This design was run with a modified .lib file in place of the original IHP SG13G2 PDK's. Gate delays, capacitances and power were changed (see the excerpt below), so these are not the results of the original IHP SG13G2. The PDK's .lef, .gds and wire RC files are unchanged.

$ cat config.mk
export PLATFORM = ihp-sg13g2
export DESIGN_NAME = mem_stage
export DESIGN_NICKNAME = d
export VERILOG_FILES = /design/src/rtl/mem_stage_pkg.sv /design/src/rtl/mem_stage_reg.sv /design/src/rtl/mem_stage.sv
export SDC_FILE = /design/constraint.sdc
export NUM_CORES = 1
export LEC_CHECK = 0
export ABC_CLOCK_PERIOD_IN_PS = 1660
export BUFFER_PORTS_ARGS = -buffer_cell sg13g2_buf_2
export CAP_MARGIN = 15
export CORE_AREA = 35 35 163 179
export DETAILED_ROUTE_END_ITERATION = 12
export DIE_AREA = 0 0 198 214
export GPL_TIMING_DRIVEN = 0
export HOLD_SLACK_MARGIN = 0.08
export LIB_FILES = /design/modified/sg13g2_stdcell_typ_1p20V_25C.lib
export PLACE_DENSITY = 0.77
export SYNTH_ARGS = -nofsm -noshare
export SYNTH_HDL_FRONTEND = slang
export SYNTH_HIERARCHICAL = 1
export SYNTH_SLANG_ARGS = --single-unit
$ cat constraint.sdc
create_clock -name clk -period 1.66 [get_ports clk]
set_clock_uncertainty 0.2 [all_clocks]
set_input_delay 0.332 -clock clk [delete_from_list [all_inputs] [get_ports clk]]
set_output_delay 0.332 -clock clk [all_outputs]
set_load 0.03 [all_outputs]
$ cat src/rtl/mem_stage_pkg.sv
// mem_stage shared types and widths.
// FSM encoding, datapath widths, timeout counter sizing.
package mem_stage_pkg;

  localparam int DATA_W = 32;
  localparam int REG_W  = 5;

  typedef enum logic [1:0] {
    IDLE   = 2'd0,
    ACCESS = 2'd1,
    DONE   = 2'd2
  } memState_t;

  function automatic int ctrWidth(input int cycles);
    return $clog2(cycles + 1);
  endfunction

endpackage

$ cat src/rtl/mem_stage_reg.sv
// MEM/WB pipeline register.
// Loads on ld; clr loads a bubble and wins over the data path.
module MEM_Register
  import mem_stage_pkg::*;
(
  input  logic              clk,
  input  logic              rst,
  input  logic              ld,
  input  logic              clr,
  input  logic              nxtRegWrite,
  input  logic [DATA_W-1:0] nxtData,
  input  logic [REG_W-1:0]  nxtAddr,
  output logic              regWrite,
  output logic [DATA_W-1:0] wData,
  output logic [REG_W-1:0]  wAddr
);

  // pipeline register with bubble insert
  always_ff @(posedge clk or negedge rst) begin
    if (!rst) begin
      regWrite <= 1'b0;
      wData    <= '0;
      wAddr    <= '0;
    end else if (ld) begin
      if (clr) begin
        regWrite <= 1'b0;
        wData    <= '0;
        wAddr    <= '0;
      end else begin
        regWrite <= nxtRegWrite;
        wData    <= nxtData;
        wAddr    <= nxtAddr;
      end
    end
  end

endmodule

$ cat src/rtl/mem_stage.sv
// MIPS memory stage: branch resolve, req/ack data port, MEM/WB reg.
// Optional ACCESS timeout enabled by defining MEM_TIMEOUT_EN.
module mem_stage
  import mem_stage_pkg::*;
#(
  parameter int TIMEOUT_CYCLES = 255
) (
  input  logic              clk,
  input  logic              rst,
  input  logic              En,
  input  logic              Clr,
  input  logic [DATA_W-1:0] JumpAddr_i,
  input  logic [DATA_W-1:0] Result_i,
  input  logic              Zero_i,
  input  logic [DATA_W-1:0] rData2_i,
  input  logic [REG_W-1:0]  wAddr_i,
  input  logic              Branch,
  input  logic              MemRead,
  input  logic              MemWrite,
  input  logic              RegWrite_i,
  input  logic              MemToReg,
  output logic [DATA_W-1:0] DAddr,
  output logic [DATA_W-1:0] DWData,
  output logic              DReq,
  output logic              DWe,
  input  logic [DATA_W-1:0] DRData,
  input  logic              DAck,
  output logic              PCSrc,
  output logic [DATA_W-1:0] BranchAddr,
  output logic              Stall,
  output logic              RegWrite,
  output logic [DATA_W-1:0] wData,
  output logic [REG_W-1:0]  wAddr,
  output logic              MemErr
);

  memState_t state, stateNext;
  logic pending;
  logic toHit;
  logic [DATA_W-1:0] rData;

  assign pending    = MemRead | MemWrite;
  assign DAddr      = Result_i;
  assign DWData     = rData2_i;
  assign PCSrc      = Branch & Zero_i;
  assign BranchAddr = JumpAddr_i;
  assign Stall      = ((state == IDLE) & pending)
                    | (state == ACCESS);

`ifdef MEM_TIMEOUT_EN
  localparam int CW = ctrWidth(TIMEOUT_CYCLES);
  logic [CW-1:0] cnt;
  logic memErrQ;

  assign toHit = (state == ACCESS) & ~DAck
               & (cnt == CW'(TIMEOUT_CYCLES - 1));
  assign MemErr = memErrQ;

  // ACCESS cycle counter and sticky timeout flag
  always_ff @(posedge clk or negedge rst) begin
    if (!rst) begin
      cnt     <= '0;
      memErrQ <= 1'b0;
    end else begin
      cnt     <= (state == ACCESS) ? cnt + CW'(1) : '0;
      memErrQ <= memErrQ | toHit;
    end
  end
`else
  logic unusedTimeout;
  assign unusedTimeout = (TIMEOUT_CYCLES != 0);
  assign toHit  = 1'b0;
  assign MemErr = 1'b0;
`endif

  // state register
  always_ff @(posedge clk or negedge rst) begin
    if (!rst) state <= IDLE;
    else      state <= stateNext;
  end

  // next-state logic
  always_comb begin
    stateNext = state;
    unique case (state)
      IDLE:    if (pending) stateNext = ACCESS;
      ACCESS:  if (DAck | toHit) stateNext = DONE;
      DONE:    if (En) stateNext = IDLE;
      default: stateNext = IDLE;
    endcase
  end

  // request strobes and read-data latch
  always_ff @(posedge clk or negedge rst) begin
    if (!rst) begin
      DReq  <= 1'b0;
      DWe   <= 1'b0;
      rData <= '0;
    end else if ((state == IDLE) & pending) begin
      DReq <= 1'b1;
      DWe  <= MemWrite;
    end else if ((state == ACCESS) & (DAck | toHit)) begin
      DReq  <= 1'b0;
      DWe   <= 1'b0;
      rData <= DAck ? DRData : '0;
    end
  end

  MEM_Register u_memReg (
    .clk         (clk),
    .rst         (rst),
    .ld          (En & ~Stall),
    .clr         (Clr),
    .nxtRegWrite (RegWrite_i),
    .nxtData     (MemToReg ? rData : Result_i),
    .nxtAddr     (wAddr_i),
    .regWrite    (RegWrite),
    .wData       (wData),
    .wAddr       (wAddr)
  );

endmodule
$ cat ihp-sg13g2_excerpts/config.mk
# Some lines of ihp-sg13g2/config.mk
# The design's config.mk overrides what is set with ?=.
export DONT_USE_CELLS += \
sg13g2_lgcp_1 \
sg13g2_sighold \
sg13g2_slgcp_1 \
sg13g2_dfrbp_2
export IO_PLACER_V ?= Metal2
export IO_PLACER_H ?= Metal3
export MIN_ROUTING_LAYER    ?= Metal2
export MAX_ROUTING_LAYER    ?= Metal5
$ cat ihp-sg13g2_excerpts/tech.lef
# Some lines of ihp-sg13g2/lef/sg13g2_tech.lef
LAYER Metal2
  TYPE ROUTING ;
  DIRECTION VERTICAL ;
  PITCH 0.48 ;
  WIDTH 0.20 ;
END Metal2
LAYER Metal3
  TYPE ROUTING ;
  DIRECTION HORIZONTAL ;
  PITCH 0.42 ;
  WIDTH 0.20 ;
END Metal3
LAYER Metal4
  TYPE ROUTING ;
  DIRECTION VERTICAL ;
  PITCH 0.48 ;
  WIDTH 0.20 ;
END Metal4
LAYER Metal5
  TYPE ROUTING ;
  DIRECTION HORIZONTAL ;
  PITCH 0.42 ;
  WIDTH 0.20 ;
END Metal5
# Some lines of ihp-sg13g2/lef/sg13g2_stdcell.lef
SITE CoreSite
  CLASS CORE ;
  SIZE 0.48 BY 3.78 ;
END CoreSite
$ cat ihp-sg13g2_excerpts/setRC.tcl
# Some lines of ihp-sg13g2/setRC.tcl
# Resistance in kohm and capacitance in pF, per um of wire. Final timing uses extracted values instead.
set_layer_rc -layer Metal2 -resistance 2.53519E-03 -capacitance 1.69121E-04
set_layer_rc -layer Metal3 -resistance 1.54329E-03 -capacitance 1.82832E-04
set_layer_rc -layer Metal4 -resistance 6.31424E-04 -capacitance 1.66454E-04
set_layer_rc -layer Metal5 -resistance 6.84051E-04 -capacitance 8.57431E-05
set_wire_rc -signal -resistance 2.07259E-03 -capacitance 1.73072E-04
set_wire_rc -clock -resistance 2.48603E-03 -capacitance 1.44812E-04
$ cat ihp-sg13g2_excerpts/modified/cells.lib
/* modified .lib (not the original values) */
/* An excerpt, not the whole library; the values are the modified ones that the flow read. Cells:
   for some kinds of gate, the type with the most instances after synthesis (run 1). It also covers
   part of the worst setup path after synthesis (run 1). Some of that path's arcs have their delay
   table, with only the index points near the path's slews and loads. Of an arc's conditions, only
   those that set its delay on the path are kept. The other tables are samples, cut to their first
   index points. Everything else is left out. */
/* /design/modified/sg13g2_stdcell_typ_1p20V_25C.lib (modified) */
library (sg13g2_stdcell_typ_1p20V_25C) {
  delay_model : table_lookup;
  capacitive_load_unit (1,pf);
  leakage_power_unit : "1pW";
  time_unit : "1ns";
  voltage_unit : "1V";
  input_threshold_pct_fall : 50;
  input_threshold_pct_rise : 50;
  nom_voltage : 1.2;
  output_threshold_pct_fall : 50;
  output_threshold_pct_rise : 50;
  slew_lower_threshold_pct_fall : 20;
  slew_lower_threshold_pct_rise : 20;
  slew_upper_threshold_pct_fall : 80;
  slew_upper_threshold_pct_rise : 80;
  power_lut_template (POWER_7x7ds1) {
    variable_1 : input_transition_time;
    variable_2 : total_output_net_capacitance;
  }
  lu_table_template (TIMING_DELAY_7x7ds1) {
    variable_1 : input_net_transition;
    variable_2 : total_output_net_capacitance;
  }
  power_lut_template (passive_POWER_7x1ds1) {
    variable_1 : input_transition_time;
  }
  cell (sg13g2_a21oi_1) {
    area : 9.072;
    cell_leakage_power : 81.2787;
    pin (Y) {
      direction : "output";
      function : "!((A1*A2)+B1)";
      max_capacitance : 0.3;
      timing () {
        related_pin : "A1";
        timing_sense : negative_unate;
        timing_type : combinational;
        cell_rise (TIMING_DELAY_7x7ds1) {
          index_1 ("0.0186, 0.0966, 0.174");
          index_2 ("0.001, 0.0234, 0.039");
          values ( \
            "0.0713035, 0.271629, 0.408479", \
            "0.110425, 0.320966, 0.458461", \
            "0.13184, 0.362447, 0.501691" \
          );
        }
      }
    }
    pin (A1) {
      direction : "input";
      capacitance : 0.00259197;
      rise_capacitance : 0.00256789;
      fall_capacitance : 0.00261605;
    }
    pin (A2) {
      direction : "input";
      capacitance : 0.00262256;
      rise_capacitance : 0.00266241;
      fall_capacitance : 0.00258272;
    }
    pin (B1) {
      direction : "input";
      capacitance : 0.00247533;
      rise_capacitance : 0.00253597;
      fall_capacitance : 0.0024147;
    }
  }
  cell (sg13g2_and2_1) {
    area : 9.072;
    cell_leakage_power : 97.7031;
    pin (X) {
      direction : "output";
      function : "(A*B)";
      max_capacitance : 0.3;
      timing () {
        related_pin : "A";
        timing_sense : positive_unate;
        timing_type : combinational;
        cell_rise (TIMING_DELAY_7x7ds1) {
          index_1 ("0.0186, 0.0966");
          index_2 ("0.001, 0.0234");
          values ( \
            "0.129943, 0.264761", \
            "0.193035, 0.32976" \
          );
        }
      }
    }
    pin (A) {
      direction : "input";
      capacitance : 0.00251713;
      rise_capacitance : 0.00251893;
      fall_capacitance : 0.00251533;
    }
    pin (B) {
      direction : "input";
      capacitance : 0.00251076;
      rise_capacitance : 0.0025636;
      fall_capacitance : 0.00245791;
    }
  }
  cell (sg13g2_buf_1) {
    area : 7.2576;
    cell_leakage_power : 51.849;
    pin (X) {
      direction : "output";
      function : "A";
      max_capacitance : 0.3;
      internal_power () {
        related_pin : "A";
        rise_power (POWER_7x7ds1) {
          index_1 ("0.0186, 0.0966");
          index_2 ("0.001, 0.0234");
          values ( \
            "0.00702874, 0.00753304", \
            "0.00669495, 0.00710831" \
          );
        }
      }
    }
    pin (A) {
      direction : "input";
      capacitance : 0.00158437;
      rise_capacitance : 0.00160491;
      fall_capacitance : 0.00156383;
    }
  }
  cell (sg13g2_buf_4) {
    area : 14.5152;
    pin (X) {
      direction : "output";
      function : "A";
      max_capacitance : 1.2;
      timing () {
        related_pin : "A";
        timing_sense : positive_unate;
        timing_type : combinational;
        cell_rise (TIMING_DELAY_7x7ds1) {
          index_1 ("0.0966, 0.174, 0.3294, 0.6408");
          index_2 ("0.001, 0.0936");
          values ( \
            "0.132823, 0.223438", \
            "0.167641, 0.261174", \
            "0.219499, 0.319363", \
            "0.29547, 0.405468" \
          );
        }
      }
    }
    pin (A) {
      direction : "input";
      capacitance : 0.00259151;
      rise_capacitance : 0.00270144;
      fall_capacitance : 0.00248158;
    }
  }
  cell (sg13g2_dfrbpq_1) {
    area : 48.9888;
    cell_leakage_power : 280.784;
    pin (Q) {
      direction : "output";
      function : "IQ";
      max_capacitance : 0.3;
      timing () {
        related_pin : "CLK";
        timing_sense : non_unate;
        timing_type : rising_edge;
        cell_fall (TIMING_DELAY_7x7ds1) {
          index_1 ("0.0186, 0.0966");
          index_2 ("0.001, 0.0234, 0.039");
          values ( \
            "0.30857, 0.418236, 0.487462", \
            "0.383788, 0.493706, 0.563206" \
          );
        }
      }
    }
    pin (CLK) {
      direction : "input";
      capacitance : 0.00224344;
      rise_capacitance : 0.00240517;
      fall_capacitance : 0.00205475;
      internal_power () {
        rise_power (passive_POWER_7x1ds1) {
          index_1 ("0.0186, 0.0966, 0.174");
          values ( \
            "0.0106049, 0.0102341, 0.0102594" \
          );
        }
      }
    }
    pin (D) {
      direction : "input";
      capacitance : 0.00114989;
      rise_capacitance : 0.00114172;
      fall_capacitance : 0.00115807;
    }
    pin (RESET_B) {
      direction : "input";
      capacitance : 0.00412019;
      rise_capacitance : 0.00412824;
      fall_capacitance : 0.00411349;
    }
    ff (IQ,IQN) {
      clear : "RESET_B'";
      clocked_on : "CLK";
      next_state : "D";
    }
  }
  cell (sg13g2_inv_1) {
    area : 5.4432;
    cell_leakage_power : 57.9629;
    pin (Y) {
      direction : "output";
      function : "!(A)";
      max_capacitance : 0.3;
      timing () {
        related_pin : "A";
        timing_sense : negative_unate;
        timing_type : combinational;
        cell_rise (TIMING_DELAY_7x7ds1) {
          index_1 ("0.0186, 0.0966, 0.174");
          index_2 ("0.001, 0.0234, 0.039");
          values ( \
            "0.0312583, 0.129043, 0.194768", \
            "0.0605468, 0.193616, 0.26196", \
            "0.0751781, 0.244766, 0.32108" \
          );
        }
      }
    }
    pin (A) {
      direction : "input";
      capacitance : 0.00235131;
      rise_capacitance : 0.00239374;
      fall_capacitance : 0.00230888;
    }
  }
  cell (sg13g2_mux2_1) {
    area : 18.144;
    cell_leakage_power : 152.73;
    pin (X) {
      direction : "output";
      function : "(!S*A0)+(S*A1)";
      max_capacitance : 0.3;
      timing () {
        related_pin : "S";
        timing_sense : negative_unate;
        timing_type : combinational;
        when : "(A0 * !A1)";
        cell_fall (TIMING_DELAY_7x7ds1) {
          index_1 ("0.0186, 0.0966, 0.174");
          index_2 ("0.001, 0.0234, 0.039");
          values ( \
            "0.223157, 0.329541, 0.387706", \
            "0.276907, 0.383175, 0.441536", \
            "0.311158, 0.417236, 0.475837" \
          );
        }
      }
      internal_power () {
        related_pin : "S";
        rise_power (POWER_7x7ds1) {
          index_1 ("0.0186, 0.0966");
          index_2 ("0.001, 0.0234, 0.039");
          values ( \
            "0.0126167, 0.0131457, 0.013184", \
            "0.0124897, 0.012992, 0.0130731" \
          );
        }
      }
    }
    pin (A0) {
      direction : "input";
      capacitance : 0.00244688;
      rise_capacitance : 0.00248425;
      fall_capacitance : 0.00240951;
    }
    pin (A1) {
      direction : "input";
      capacitance : 0.00253846;
      rise_capacitance : 0.00257567;
      fall_capacitance : 0.00250124;
    }
    pin (S) {
      direction : "input";
      capacitance : 0.00444427;
      rise_capacitance : 0.004485;
      fall_capacitance : 0.00440355;
    }
  }
  cell (sg13g2_nand3b_1) {
    area : 12.7008;
    cell_leakage_power : 65.9168;
    pin (Y) {
      direction : "output";
      function : "!(!A_N*B*C)";
      max_capacitance : 0.3;
      timing () {
        related_pin : "A_N";
        timing_sense : positive_unate;
        timing_type : combinational;
        cell_rise (TIMING_DELAY_7x7ds1) {
          index_1 ("0.0186, 0.0966");
          index_2 ("0.001, 0.0234");
          values ( \
            "0.0966379, 0.21032", \
            "0.155491, 0.270287" \
          );
        }
      }
    }
    pin (A_N) {
      direction : "input";
      capacitance : 0.00155579;
      rise_capacitance : 0.00157676;
      fall_capacitance : 0.00153481;
    }
    pin (B) {
      direction : "input";
      capacitance : 0.00208116;
      rise_capacitance : 0.00215515;
      fall_capacitance : 0.00200717;
    }
    pin (C) {
      direction : "input";
      capacitance : 0.00209289;
      rise_capacitance : 0.0021778;
      fall_capacitance : 0.00200797;
    }
  }
  cell (sg13g2_nor2_1) {
    area : 7.2576;
    pin (Y) {
      direction : "output";
      function : "!(A+B)";
      max_capacitance : 0.3;
      timing () {
        related_pin : "B";
        timing_sense : negative_unate;
        timing_type : combinational;
        cell_fall (TIMING_DELAY_7x7ds1) {
          index_1 ("0.0966, 0.174");
          index_2 ("0.001, 0.0234, 0.039");
          values ( \
            "0.0591792, 0.1641, 0.215352", \
            "0.0747247, 0.211195, 0.271518" \
          );
        }
      }
    }
    pin (A) {
      direction : "input";
      capacitance : 0.00237173;
      rise_capacitance : 0.0023495;
      fall_capacitance : 0.00239396;
    }
    pin (B) {
      direction : "input";
      capacitance : 0.00227687;
      rise_capacitance : 0.00233436;
      fall_capacitance : 0.00221937;
    }
  }
  cell (sg13g2_nor2b_1) {
    area : 9.072;
    cell_leakage_power : 54.7084;
    pin (Y) {
      direction : "output";
      function : "!(A+!B_N)";
      max_capacitance : 0.3;
      timing () {
        related_pin : "A";
        timing_sense : negative_unate;
        timing_type : combinational;
        cell_rise (TIMING_DELAY_7x7ds1) {
          index_1 ("0.0966, 0.174, 0.3294");
          index_2 ("0.001, 0.0234");
          values ( \
            "0.0798081, 0.278603", \
            "0.0967443, 0.324419", \
            "0.119844, 0.404136" \
          );
        }
      }
    }
    pin (A) {
      direction : "input";
      capacitance : 0.00228031;
      rise_capacitance : 0.00233796;
      fall_capacitance : 0.00222267;
    }
    pin (B_N) {
      direction : "input";
      capacitance : 0.00176743;
      rise_capacitance : 0.00179098;
      fall_capacitance : 0.00174388;
    }
  }
  cell (sg13g2_nor3_1) {
    area : 9.072;
    pin (Y) {
      direction : "output";
      function : "!(A+B+C)";
      max_capacitance : 0.3;
      timing () {
        related_pin : "A";
        timing_sense : negative_unate;
        timing_type : combinational;
        cell_rise (TIMING_DELAY_7x7ds1) {
          index_1 ("0.0966, 0.174, 0.3294");
          index_2 ("0.001, 0.0234");
          values ( \
            "0.140206, 0.415088", \
            "0.161483, 0.444816", \
            "0.189922, 0.498707" \
          );
        }
      }
    }
    pin (A) {
      direction : "input";
      capacitance : 0.00234856;
      rise_capacitance : 0.0023167;
      fall_capacitance : 0.00238042;
    }
    pin (B) {
      direction : "input";
      capacitance : 0.00235736;
      rise_capacitance : 0.00234987;
      fall_capacitance : 0.00236487;
    }
    pin (C) {
      direction : "input";
      capacitance : 0.00226103;
      rise_capacitance : 0.00232142;
      fall_capacitance : 0.00220065;
    }
  }
  cell (sg13g2_o21ai_1) {
    area : 9.072;
    cell_leakage_power : 59.5208;
    pin (Y) {
      direction : "output";
      function : "!((A1+A2)*B1)";
      max_capacitance : 0.3;
      timing () {
        related_pin : "A1";
        timing_sense : negative_unate;
        timing_type : combinational;
        cell_rise (TIMING_DELAY_7x7ds1) {
          index_1 ("0.0186, 0.0966");
          index_2 ("0.001, 0.0234, 0.039");
          values ( \
            "0.118309, 0.39582, 0.585842", \
            "0.168766, 0.453177, 0.643699" \
          );
        }
      }
    }
    pin (A1) {
      direction : "input";
      capacitance : 0.00266352;
      rise_capacitance : 0.0027367;
      fall_capacitance : 0.00259035;
    }
    pin (A2) {
      direction : "input";
      capacitance : 0.00263907;
      rise_capacitance : 0.00278676;
      fall_capacitance : 0.00249139;
    }
    pin (B1) {
      direction : "input";
      capacitance : 0.00253561;
      rise_capacitance : 0.0026067;
      fall_capacitance : 0.00246452;
    }
  }
  cell (sg13g2_tielo) {
    area : 7.2576;
    cell_leakage_power : 38.1797;
    pin (L_LO) {
      direction : "output";
      function : "0";
    }
  }
}
(results with the modified .lib)
Word level (Yosys, flattened, before mapping)
Cells that the tools add are included.
- bits in registers: 74
- input bits: 144
- output and inout port bits: 139
- logic and storage cells: 36
- equal/unequal tests: 5
- muxes and demuxes: 12
- bitwise gates (word level): 8
- reductions and logical operators: 4
- operators by type and width (operator ; number):
    2-to-1 mux 32 bit ; 3
    2-to-1 mux 2 bit ; 3
    inequality test 2 bit, second input constant ; 3
    case mux 2 bit (3 select lines) ; 1
    2-to-1 mux 5 bit ; 1
    AND 1 bit ; 4
    2-to-1 mux 1 bit ; 4
    AND reduction 3 bit ; 1
    == test 2 x 1 -> 1 bit, second input constant ; 1
    == test 2 bit, second input constant ; 1
    logical NOT 2 bit ; 1
    NOT 1 bit ; 2
    OR 1 bit ; 2
    AND reduction 2 bit ; 1
    nonzero test 2 bit ; 1

Longest topological paths before layout
Gate-level depths: netlist (run 1).
- depth in word-level cells: 5
- depth in mapped cells: 6
- mapped depth without buffers: 4

Hierarchy
The synthesis (run 1) kept the hierarchy.
- by module, submodules not included (module ; times used ; cells an instance ; area an instance (µm²) ; sequential area each (µm²)):
    mem_stage ; 1 ; 226 ; 3924.5 ; 1763.6
    MEM_Register ; 1 ; 122 ; 3126.2 ; 1861.6

Worst setup path after synthesis (run 1)
OpenSTA, ideal clock, no wires.
- path type: register to register
- from: register state[0]
- to: register u_memReg.wAddr[2]
- setup time: 264 ps
- arrival time: 1490 ps
- data required time: 1196 ps
- slack: -294 ps
- cell stages (with the launch flop): 6
- buffers on the path: 1
- cells stage by stage: dfrbpq_1 > nor3_1 > nor2_1 > nor2b_1 > buf_4 > mux2_1
- longest elaborated chain between the ends: 5
- elaborated cells on any way between the ends: 6
- ends and longest elaborated chain (item ; line ; text):
    from (decl) ; mem_stage.sv:37 ; memState_t state, stateNext;
    from (signal assigned) ; mem_stage.sv:79 ; else state <= stateNext;
    logical NOT 2 bit ; mem_stage.sv:47 ; assign Stall = ((state == IDLE) & pending)
    AND 1 bit ; mem_stage.sv:47 ;
    OR 1 bit * ; mem_stage.sv:48 ; | (state == ACCESS);
    via Stall ; mem_stage.sv:30 ; output logic Stall,
    NOT 1 bit * ; mem_stage.sv:112 ; .ld (En & ~Stall),
    AND 1 bit * ; mem_stage.sv:112 ;
    to (signal assigned) ; mem_stage_reg.sv:32 ; wAddr <= nxtAddr;
    to (decl) ; mem_stage_reg.sv:15 ; output logic [REG_W-1:0] wAddr
Mark *: on every way through the listed nets, which the timed path passes. The rest lies on a longest branch.
A chain may end at the register's enable or synchronous reset.

Worst setup path in the final report (run 1)
- from: register state[0]
- to: register u_memReg.wData[30]
- longest elaborated chain between the ends: 5
- elaborated cells on any way between the ends: 6
- ends and longest elaborated chain (item ; line ; text):
    logical NOT 2 bit ; mem_stage.sv:47 ;
    AND 1 bit ; mem_stage.sv:47 ;
    OR 1 bit * ; mem_stage.sv:48 ;
    NOT 1 bit * ; mem_stage.sv:112 ;
    AND 1 bit * ; mem_stage.sv:112 ;
    to (signal assigned) ; mem_stage_reg.sv:31 ; wData <= nxtData;
    to (decl) ; mem_stage_reg.sv:14 ; output logic [DATA_W-1:0] wData,
Mark *: on every way between the ends. The rest lies on a longest branch, timed or not.

Cells and area after synthesis (run 1), for the excerpt's cell types
- cells by type (cell ; number ; area (µm²)):
    mux2_1 ; 102 ; 1850.7
    buf_1 ; 98 ; 711.2
    dfrbpq_1 ; 74 ; 3625.2
    nor2b_1 ; 41 ; 372.0
    o21ai_1 ; 5 ; 45.4
    inv_1 ; 4 ; 21.8
    buf_4 ; 2 ; 29.0
    a21oi_1 ; 2 ; 18.1
    nand3b_1 ; 1 ; 12.7
    and2_1 ; 1 ; 9.1
    nor3_1 ; 1 ; 9.1
    nor2_1 ; 1 ; 7.3
    tielo ; 1 ; 7.3
    types not in the excerpt (5) ; 15 ; 332.0
    all cells ; 348 ; 7050.7

Cell delays on the worst setup path before layout (run 1)
OpenSTA, ideal clock, no wires.
- path type: register to register
- launch clock arrival: 0.0000 ns
- arc by arc (cell ; arc ; edge in and out ; slew at the input (ns) ; load capacitance (pF) ; arc delay (ns) ; arrival at the output (ns)):
    dfrbpq_1 ; CLK->Q ; rise->fall ; 0.0000 ; 0.0136 ; 0.3524 ; 0.3524
    nor3_1 ; A->Y ; fall->rise ; 0.1013 ; 0.0047 ; 0.1866 ; 0.5390
    nor2_1 ; B->Y ; rise->fall ; 0.1390 ; 0.0322 ; 0.2217 ; 0.7607
    nor2b_1 ; A->Y ; fall->rise ; 0.1723 ; 0.0148 ; 0.2366 ; 0.9973
    buf_4 ; A->X ; rise->rise ; 0.2165 ; 0.0448 ; 0.2269 ; 1.2242
    mux2_1 ; S->X ; rise->fall ; 0.0797 ; 0.0012 ; 0.2660 ; 1.4902
- arrival time: 1.4902 ns
- data required time: 1.1959 ns
- slack: -0.2943 ns

(results with the modified .lib)
==> results of run 1 <==
[state kept, by name (all words and copies together) (netlist names)]
name               count
u_memReg/wAddr         5
state                  2
rData                 32
u_memReg/regWrite      1
u_memReg/wData        32
DWe                    1
DReq                   1
[layer usage]
| metal | vias up | routed length [µm] | track usage | share of wire |
|---|---|---|---|---|
| Metal1 | 1699 | - | - | - |
| Metal5 | - | 0 | 0 | 0 |
| Metal2 | 1405 | 12100 | 0.168 | 0.47 |
| Metal4 | 0 | 567 | 0.00601 | 0.022 |
| Metal3 | 52 | 13100 | 0.143 | 0.51 |
[synthesized netlist by cell type, types with 2 or more instances]
cell type	instances
sg13g2_inv_1	4
sg13g2_dfrbpq_1	74
sg13g2_o21ai_1	5
sg13g2_buf_8	6
sg13g2_buf_1	98
sg13g2_buf_4	2
sg13g2_buf_2	4
sg13g2_nor2b_1	41
sg13g2_a21oi_1	2
sg13g2_buf_16	3
sg13g2_mux2_1	102
[critical path, delay by kind of cell (launching register included)]
kind | cells | cell delay [ps]
flops | 1 | 370
buf+inv | 4 | 400
simple gates | 3 | 370
mux | 1 | 240
[through the flow]
stage	power [W]	cell area [µm²]	TNS [ps]
3_5_place_dp	0.00645	9210	-36530
2_1_floorplan	0.00556	7070	-1120
5_1_grt	0.00966	10700	-13670
3_3_place_gp	0.00632	9020	-35200
6_report	0.00932	10700	-7340
4_1_cts	0.00909	10400	-10110
[cells by family after synthesis]
group	share of synthesized area
AO/OA/AOI/OAI	0.0105
buffers and inverters	0.153
flip-flops	0.514
multiplexers	0.262
other	0.00103
AND/OR/NAND/NOR	0.0592
[what timing repair did]
item | in CTS | in global routing
pin swaps | 2 | 2
resized for setup | 31 | 32
setup buffers | 14 | 10
gates cloned | 0 | 0
endpoints found under the setup margin | 71 | 81
[area by class of cell]
class,instances,area share
Clock inverter,6,0.00304
Inverter,4,0.00203
Buffer,112,0.104
Clock buffer,26,0.0759
Timing Repair Buffer,261,0.257
Multi-Input combinational cell,156,0.220
Sequential cell,74,0.338
Tie cell,1,0.000676
[where the power goes]
part	internal [W]	switching [W]	total, W
clock network	0.00185	0.000522	0.00238
registers	0.00338	0.000251	0.00363
logic	0.00218	0.00114	0.00332
total	0.00741	0.00191	0.00932
[final timing paths]
kind,from,to,slack [ps],cells past startpoint
min,En,state[1],100,2
min reg2reg,DReq,DReq,380,2
min in group asynchronous,rst,u_memReg/wData[18],290,2
max in group asynchronous,rst,u_memReg/wData[13],130,5
max,state[0],u_memReg/wData[30],-180,8
max reg2reg,state[0],u_memReg/wData[30],-180,8
==> impl_summary.md, run 1 <==
Outcome
The run finished, with violations left. The final reports fail on max-fanout violations, negative setup slack.

Timing
Once routing completed, OpenROAD measured the worst setup slack at -183 ps. The actual transition at the worst max-transition pin is 290 ps. Setup repair after global routing could not meet its margin everywhere.

Setup violations remaining at the end of the flow were counted as 71. Headroom to the max-slew limit came out at 0.884. The count of final max-slew check failures came to 0. The post-route fraction of the period consumed by the critical path is 1.11.

The number of max-fanout violations in the final report is 1. The tightest hold margin is between 90 and 100 ps. After layout, the minimum clock period comes to around 1800 ps. The count of endpoints failing hold in the final timing report is 0.

Derived from the worst setup path, the maximum achievable clock frequency is roughly 540 MHz.

Place
The count of buffers added on input and output ports is about 220. The HPWL after detailed placement is 22400 µm. The number of placed instances with taps included is 589. The final estimated routing congestion in global placement is around 0.75. The post-place setup slack is -955 ps.

CTS
TritonCTS built the clock tree. The total number of clock tree sinks is 74. The tree is rooted in a sg13g2_buf_8. After clock tree synthesis, the flow added hold-fix buffers numbering 0.

The TritonCTS buffer count is 17. The longest clock path from root to sink contains 2 buffers. The clock network latency to the later pin of the worst-skew pair is roughly 300 ps. The post-CTS clock slew at the launch and capture registers of the worst setup and hold paths is 30 ps. The H-tree was split into 4 levels.

Yosys
The register area share after synthesis is 0.514. The most used flip-flop cell after synthesis is sg13g2_dfrbpq_1. The unique cell type count in the Yosys netlist is 18. The share of the synthesized area in the top cell type is 0.514. Sorting the synthesized cells by area gives the leading types as sg13g2_dfrbpq_1, sg13g2_mux2_1, sg13g2_buf_1. The total of flip-flops plus latches after synthesis is 74.

The average cell area after synthesis is 20.3 µm². The synthesized netlist occupies a cell area of 0.00705 mm². Synthesis produced a netlist whose cell count is around 350.

The synthesized design spends more area on one cell type than any other, namely sg13g2_dfrbpq_1. When the netlist entered floorplanning its net count stood at 492. For this run, the number of Yosys warnings is 4.

Power
In this run the static leakage power is 342 nW. The worst-case IR drop observed on VDD is between 9000 and 10000 µV. For this design the ratio of total power to cell area is 869 mW/mm².

Route
Summing over every cut layer, the via total after detailed routing is approximately 3200. The remaining number of nets flagged by the antenna check after routing is 0. The wire length per cell is 40.2 µm. After detailed routing, the total wire length is about 26000 µm. In the routed design, unresolved DRC markers number 0. Before antenna repair, the detailed router went through 4 iterations. Using the TritonRoute via totals, the vias-per-cell ratio works out to 4.93.

In this run, the number of DRC markers left after iteration 0 of detailed routing was ~130.

Flow run
The tool flagged a number of max-cap violations equal to 0.

Worst setup path
The critical path start-end classification is flip-flop to flip-flop. The critical path goes through nor3_2, nor2_2, nor2b_2, buf_16, buf_16, buf_1, buf_8, mux2_1. The category of the worst setup path launch point is a flip-flop. The cell repeated most along the worst path is sg13g2_buf_16.

For this design, the slowest cell found on the critical path is sg13g2_dfrbpq_2. For this run, the slowest stage of the critical path takes around 370 ps. For the worst setup path, the data arrival time is approximately 1700 ps.

The capturing element type of the critical path is a flip-flop. For the worst setup path, the data required time is approximately 1500 ps. The largest fanout on the critical path is 4.

Final layout
The synthesis-to-layout area growth is 52.2%. The number of nets in the final layout is slightly below 800. Counting the fill cells in the layout gives between 800 and 900. In the layout the commonest cells are sg13g2_buf_2, sg13g2_buf_1, sg13g2_mux2_1.

The area used by sequential logic in the layout is 0.00363 mm². The library cell used most frequently in the layout, excluding fill and tap cells, is sg13g2_buf_2. The multi-input combinational cells in the finished layout cover a total of 0.00236 mm². The count of placed standard cells in the final layout, fillers left out is 640. Once layout is complete, the utilization of the core stands at 0.601. The number of antenna diodes in the final layout is 0. Of the cells placed in the final design, the portion with a size suffix greater than 1 is 0.425.

Floorplan
For this configuration, the core starts out at a cell density of 0.395. The height of the die is ~210 µm. The die area is roughly 0.042 mm².

The floorplan step set the die width to approximately 200 µm. For this design the top-level I/O count stands at 283. The flow inserted 0 tap cells. The core region is ~0.018 mm². The floorplan has 37 rows.

Global routing
The aggregate global-route resource usage is 0.0787. The pin count of the biggest net entering global routing is 17. The initial antenna violation count is 0. The total overflow left after global routing is 0. The first global-routing pass estimated 33700 µm of wire. The via count of the first global-routing pass was 3519.

Worst hold path
The min-delay analysis places its worst path in the category primary input to flip-flop.
Power figures use the tool's default switching activity.
==> run 2: changes to the inputs <==
--- a/config.mk
+++ b/config.mk
@@ -8,13 +8,13 @@
 export ABC_CLOCK_PERIOD_IN_PS = 1660
 export BUFFER_PORTS_ARGS = -buffer_cell sg13g2_buf_2
 export CAP_MARGIN = 15
-export CORE_AREA = 35 35 163 179
+export CORE_AREA = 35 35 172 188
 export DETAILED_ROUTE_END_ITERATION = 12
-export DIE_AREA = 0 0 198 214
+export DIE_AREA = 0 0 207 223
 export GPL_TIMING_DRIVEN = 0
 export HOLD_SLACK_MARGIN = 0.08
 export LIB_FILES = /design/modified/sg13g2_stdcell_typ_1p20V_25C.lib
-export PLACE_DENSITY = 0.77
+export PLACE_DENSITY = 0.69
 export SYNTH_ARGS = -nofsm -noshare
 export SYNTH_HDL_FRONTEND = slang
 export SYNTH_HIERARCHICAL = 1
(results with the modified .lib)
==> impl_summary.md, run 2 (synthesis results as in run 1) <==
Floorplan
The number of rows in the core area is 39 (was 37). The starting density of the core is 0.350 (was 0.395). The area inside the core boundary was 0.0202 mm² (was 0.0179 mm²). The inserted tap cell count is 0 (unchanged). The I/O pin count is 283 (unchanged). The die outline width is 207 µm (was 198 µm). The height of the die is 223 µm (was 214 µm).

The die area is 0.0462 mm² (was 0.0424 mm²).

Timing
RSZ-0062 raised after global routing: true (unchanged). The actual transition at the worst max-transition pin was 266 ps (was 290 ps). The least setup slack across all paths after layout is -149 ps (was -183 ps). The tightest hold margin is 135 ps (was 96.0 ps). The number of max-fanout violations in the final report is 1 (unchanged). The post-route fraction of the period consumed by the critical path is 1.09 (was 1.11). The count of endpoints failing hold in the final timing report was 0 (unchanged). The worst relative slew slack is 0.894 (was 0.884). The achievable clock frequency was 553 MHz (was 543 MHz).

The final number of setup-violating endpoints is 39 (was 71). The post-layout minimum cycle time was 1810 ps (was 1840 ps). The final-layout setup total negative slack is -2840 ps (was -7340 ps).

The count of final max-slew check failures is 0 (unchanged).

Worst hold path
The class of the worst hold path is primary input to flip-flop (unchanged).

Place
The placement-stage cell area is 0.00922 mm² (was 0.00921 mm²). The number of I/O port buffers is 215 (unchanged). The final estimated routing congestion in global placement was 0.679 (was 0.750). The HPWL after detailed placement is 22200 µm (was 22400 µm). The post-place setup slack is -826 ps (was -955 ps).

CTS
The clock network latency to the later pin of the worst-skew pair is 300 ps (about the same). The maximum clock insertion buffer count is 2 (unchanged). The total number of clock tree sinks was 74 (unchanged).

The cell chosen for the clock root is sg13g2_buf_8 (unchanged). The CTS tree is done (unchanged). The post-CTS clock slew at the launch and capture registers of the worst setup and hold paths came to 30 ps (about the same).

The number of levels the H-tree was split into is 4 (unchanged). The TritonCTS buffer count came to 17 (unchanged).

Final layout
Commonest cells after routing, fill and taps aside: sg13g2_buf_2, sg13g2_buf_1, sg13g2_mux2_1 (unchanged). The proportion of layout cells with a drive suffix above 1 is 0.425 (about the same). The fraction of the core area covered by cells at the end of the flow is 0.529 (was 0.601). The commonest non-fill, non-tap cell in the layout is sg13g2_buf_2 (unchanged). The number of nets in the final layout was 767 (was 771). The area used by sequential logic in the layout is 0.00363 mm² (unchanged). The filler cell count in the final layout was 1100 (was 873). Largest registers: rData: 32 flops, u_memReg/wData: 32 flops, u_memReg/wAddr: 5 flops (unchanged). The synthesis-to-layout area growth is 51.4% (was 52.2%).

The summed area of non-filler cells in the final layout came to 0.0107 mm² (about the same). The number of inserted diodes came to 0 (unchanged). The footprint of the multi-input gates is 0.00236 mm² (unchanged).

Outcome
Violations in the final reports: max-fanout violations, negative setup slack (unchanged). Status: finished, violations left (unchanged).

Route
The wire length per cell came to 40.0 µm (was 40.2 µm). The number of detailed-routing iterations run before antenna repair is 4 (unchanged). The detailed-route vias per instance is 4.89 (was 4.93). The number of DRC violations after detailed routing was 0 (unchanged). The total via count in the routed design is 3109 (was 3156). The final wirelength is 25400 µm (was 25700 µm).

The remaining number of nets flagged by the antenna check after routing is 0 (unchanged). The violation count after the first detailed-route iteration is 122 (was 132).

Worst setup path
The cell repeated most along the worst path is sg13g2_buf_16 (unchanged). The capturing element type of the critical path is a flip-flop (unchanged). The delay of the slowest cell on the worst path is 370 ps (about the same).

Critical-path cell list: nor3_2, nor2_2, nor2b_2, buf_16, buf_16, buf_16, buf_16, mux2_1 (was nor3_2, nor2_2, nor2b_2, buf_16, buf_16, buf_1, buf_8, mux2_1). The signal arrival time at the worst endpoint is 1660 ps (was 1690 ps). The required time of the critical path is 1510 ps (about the same). The critical path start-end classification is flip-flop to flip-flop (unchanged). The cell with the biggest individual delay on the critical path was sg13g2_dfrbpq_2 (unchanged). The category of the worst setup path launch point is a flip-flop (unchanged).

The count of buffering cells on the critical path with inverters included is 4 (unchanged). The largest fanout on the critical path is 8 (was 4). The cell type group with the largest total delay on the critical path is buffers and inverters (unchanged).

Global routing
The via count of the first global-routing pass is 3402 (was 3519). The pin count of the biggest net entering global routing is 17 (unchanged). The remaining global-route overflow is 0 (unchanged). The initial antenna violation count is 0 (unchanged). The aggregate global-route resource usage is 0.0708 (was 0.0787).

The wire length of the first global-routing pass is 32900 µm (was 33700 µm).

Power
The peak supply drop came to 4250 µV (was 9650 µV). The ratio of total power to cell area is 864 mW/mm² (was 869 mW/mm²). The leakage component of the power is 434 nW (was 342 nW).

Flow run
The number of maximum-capacitance constraint violations came to 0 (unchanged).
-- run 2: worst paths after layout --
check / slack [ps] / from / cells after the start / endpoint
hold / removal: 130 / DRData[28] / 2 / rData[28]
min in group asynchronous: 480 / rst / 3 / state[1]
hold reg to reg: 390 / DReq / 2 / DReq
max in group asynchronous: 200 / rst / 5 / rData[18]
setup / recovery: -150 / state[0] / 8 / u_memReg/wData[26]
setup reg to reg: -150 / state[0] / 8 / u_memReg/wData[26]
-- run 2: power by group --
| group | total (W) | internal [W] | switching (W) |
|---|---|---|---|
| combinational | 0.00324 | 0.00212 | 0.00112 |
| clock | 0.00235 | 0.00185 | 0.000500 |
| sequential | 0.00363 | 0.00338 | 0.000247 |
-- run 2: layer usage --
layer   routed length (µm)  vias to the layer above  track usage
Metal3               12100                       26        0.120
Metal5                   0                        -            0
Metal1                   -                     1691            -
Metal4                 156                        0            0
Metal2               13200                     1392        0.168
-- run 2: final cells by class --
type,count,share of cell area
multi-input cells,156,0.221
inverters,4,0.00204
clock inverters,6,0.00306
tie cells,1,0.000680
clock buffers,26,0.0763
flip-flops and latches,74,0.340
repair buffers,257,0.253
plain buffers,112,0.104
-- run 2: through the flow --
stage          total power, W  std cells
5_1_grt               0.00958        636
3_5_place_dp          0.00643        591
4_1_cts               0.00924        637
3_3_place_gp          0.00633        563
6_report              0.00922        636
2_1_floorplan         0.00556        348
-- run 2: timing repair --
action | 4_1_cts | 5_1_grt
gates resized for setup | 45 | 12
cloned | 0 | 0
pin swaps | 3 | 2
hold buffers | 1 | 0
endpoints found under the hold margin | 1 | 0
endpoints found under the setup margin | 64 | 80
setup buffers | 16 | 2
==> run 3: changes to the inputs <==
--- a/config.mk
+++ b/config.mk
@@ -15,6 +15,7 @@
 export HOLD_SLACK_MARGIN = 0.08
 export LIB_FILES = /design/modified/sg13g2_stdcell_typ_1p20V_25C.lib
 export PLACE_DENSITY = 0.69
+export SKIP_LAST_GASP = 1
 export SYNTH_ARGS = -nofsm -noshare
 export SYNTH_HDL_FRONTEND = slang
 export SYNTH_HIERARCHICAL = 1
(results with the modified .lib)
==> impl_summary.md, run 3 (synthesis results as in run 1) <==
Worst setup path
The largest fanout on the critical path was 8 (unchanged). The cell with the biggest individual delay on the critical path is sg13g2_dfrbpq_2 (unchanged). The destination of the worst register-to-register timing path is u_memReg/wData[26] (unchanged). The cell type group with the largest total delay on the critical path is buffers and inverters (unchanged). The launch instance of the worst register-to-register path is state[0] (unchanged). The slack of the worst reg-to-reg path is -130 ps (was -150 ps).

The category of the worst setup path launch point was a flip-flop (unchanged). The critical path start-end classification was flip-flop to flip-flop (unchanged). The count of buffering cells on the critical path with inverters included came to 4 (unchanged). Critical-path cell list: nor3_2, nor2_2, nor2b_2, buf_16, buf_16, buf_16, buf_16, mux2_1 (unchanged). The cell depth of the worst flop-to-flop path is 8 (unchanged).

The cell repeated most along the worst path is sg13g2_buf_16 (unchanged). The required time of the critical path came to 1510 ps (about the same). The capturing element type of the critical path was a flip-flop (unchanged). The delay of the slowest cell on the worst path is 370 ps (about the same). The signal arrival time at the worst endpoint was 1640 ps (was 1660 ps).

Timing
The least setup slack across all paths after layout was -134 ps (was -149 ps). RSZ-0062 raised after global routing: true (unchanged). The actual transition at the worst max-transition pin is 267 ps (was 266 ps). The post-layout minimum cycle time is 1790 ps (was 1810 ps). The count of final max-slew check failures was 0 (unchanged). The count of endpoints failing hold in the final timing report is 0 (unchanged). The final number of setup-violating endpoints is 38 (was 39). The worst relative slew slack is 0.893 (was 0.894). The final-layout setup total negative slack is -2340 ps (was -2840 ps). The post-route fraction of the period consumed by the critical path came to 1.08 (was 1.09).

The achievable clock frequency is 557 MHz (was 553 MHz). The number of max-fanout violations in the final report was 1 (unchanged).

Global routing
The wire length of the first global-routing pass is 32900 µm (about the same). The aggregate global-route resource usage came to 0.0708 (about the same). The pin count of the biggest net entering global routing is 17 (unchanged). The via count of the first global-routing pass was 3398 (was 3402). The initial antenna violation count is 0 (unchanged). The remaining global-route overflow was 0 (unchanged).

Floorplan
The die outline width is 207 µm (unchanged). The inserted tap cell count is 0 (unchanged). The starting density of the core is 0.350 (unchanged).

The area inside the core boundary is 0.0202 mm² (unchanged). The I/O pin count came to 283 (unchanged). The number of rows in the core area is 39 (unchanged). The die area is 0.0462 mm² (unchanged).

The height of the die is 223 µm (unchanged).

Outcome
Status: finished, violations left (unchanged). Violations in the final reports: max-fanout violations, negative setup slack (unchanged).

Route
The detailed-route vias per instance is 4.94 (was 4.89). The Metal2 wire length is 13100 µm (was 13200 µm). The remaining number of nets flagged by the antenna check after routing is 0 (unchanged). The final wirelength is 25400 µm (about the same).

The number of detailed-routing iterations run before antenna repair is 4 (unchanged). The Metal3 wirelength from detailed routing came to 12100 µm (about the same). The wire length per cell was 39.9 µm (was 40.0 µm). The number of DRC violations after detailed routing was 0 (unchanged). The total via count in the routed design was 3144 (was 3109). The violation count after the first detailed-route iteration was 125 (was 122). The total length of routed Metal4 wires was 116 µm (was 156 µm).

Worst hold path
The class of the worst hold path is primary input to flip-flop (unchanged). The beginning of the worst hold path was DRData[28] (unchanged). The worst hold path depth came to 2 (unchanged). The sink of the worst hold path is rData[28] (unchanged).

Place
The HPWL after detailed placement was 22200 µm (unchanged). The number of I/O port buffers is 215 (unchanged). The placement-stage cell area is 0.00922 mm² (unchanged). The final estimated routing congestion in global placement is 0.679 (unchanged).

Final layout
The number of inserted diodes is 0 (unchanged). Largest registers: rData: 32 flops, u_memReg/wData: 32 flops, u_memReg/wAddr: 5 flops (unchanged). The synthesis-to-layout area growth came to 51.4% (unchanged). The number of nets in the final layout is 767 (unchanged).

The summed area of non-filler cells in the final layout is 0.0107 mm² (unchanged). The proportion of layout cells with a drive suffix above 1 is 0.425 (unchanged). The commonest non-fill, non-tap cell in the layout is sg13g2_buf_2 (unchanged). Commonest cells after routing, fill and taps aside: sg13g2_buf_2, sg13g2_buf_1, sg13g2_mux2_1 (unchanged).

Flow run
The number of maximum-capacitance constraint violations came to 0 (unchanged).

CTS
The total number of clock tree sinks was 74 (unchanged). The clock network latency to the later pin of the worst-skew pair is 300 ps (about the same). The post-CTS clock slew at the launch and capture registers of the worst setup and hold paths is 30 ps (about the same). The number of levels the H-tree was split into is 4 (unchanged). The cell chosen for the clock root is sg13g2_buf_8 (unchanged). The CTS tree is done (unchanged). The TritonCTS buffer count is 17 (unchanged). The maximum clock insertion buffer count is 2 (unchanged).

Power
The peak supply drop came to 5260 µV (was 4250 µV). The ratio of total power to cell area is 863 mW/mm² (was 864 mW/mm²). The leakage component of the power came to 434 nW (about the same).
-- run 3: cell counts in the layout (fill, tap and decap cells not counted) --
Identical to the previous run, type by type.
-- run 3: final cells by class --
class	count	area [µm²]
Clock buffer	26	815
Multi-Input combinational cell	156	2360
Fill cell	1101	9490
Inverter	4	21.8
Sequential cell	74	3630
Tie cell	1	7.26
Buffer	112	1110
Clock inverter	6	32.7
Timing Repair Buffer	257	2700
-- run 3: worst max path at each step --
| stage | startpoint | to | slack [ps] | cells past startpoint |
|---|---|---|---|---|
| final | state[0] | u_memReg/wData[26] | -130 | 8 |
| after global routing | state[0] | u_memReg/wData[23] | -220 | 8 |
| after CTS | state[0] | u_memReg/wData[26] | -180 | 8 |
| after detailed placement | MemWrite | u_memReg/wData[26] | -830 | 9 |
| after global placement | rst | rData[22] | -480 | 1 |
| after floorplan | state[0] | u_memReg/wData[10] | -40 | 6 |
-- run 3: repair_timing --
action	in CTS	in global routing
resized for setup	37	20
setup buffers	16	2
pin swaps	3	2
endpoints found under the hold margin	0	1
endpoints found under the setup margin	64	80
cloned	0	0
hold buffers	0	1
-- run 3: where the power goes --
| part | internal [W] | total [W] | switching (W) |
|---|---|---|---|
| sequential | 0.00338 | 0.00363 | 0.000247 |
| clock | 0.00185 | 0.00235 | 0.000500 |
| combinational | 0.00212 | 0.00324 | 0.00111 |
-- run 3: stage by stage --
stage          hold slack, ps  cells  power (W)   util  setup WS, ps
6_report                  135    636    0.00921  0.529          -134
5_1_grt                   107    636    0.00957  0.529          -220
4_1_cts                  83.5    636    0.00917  0.521          -177
3_5_place_dp              381    591    0.00643  0.457          -826
3_3_place_gp              362    563    0.00633  0.447          -478
2_1_floorplan             294    348    0.00556      -         -38.3
-- run 3: per-layer routing --
metal	part of all wire	global-route usage	up-vias
Metal5	0	0	-
Metal4	0.0046	0	0
Metal3	0.48	0.120	20
Metal2	0.52	0.168	1436
Metal1	-	-	1688
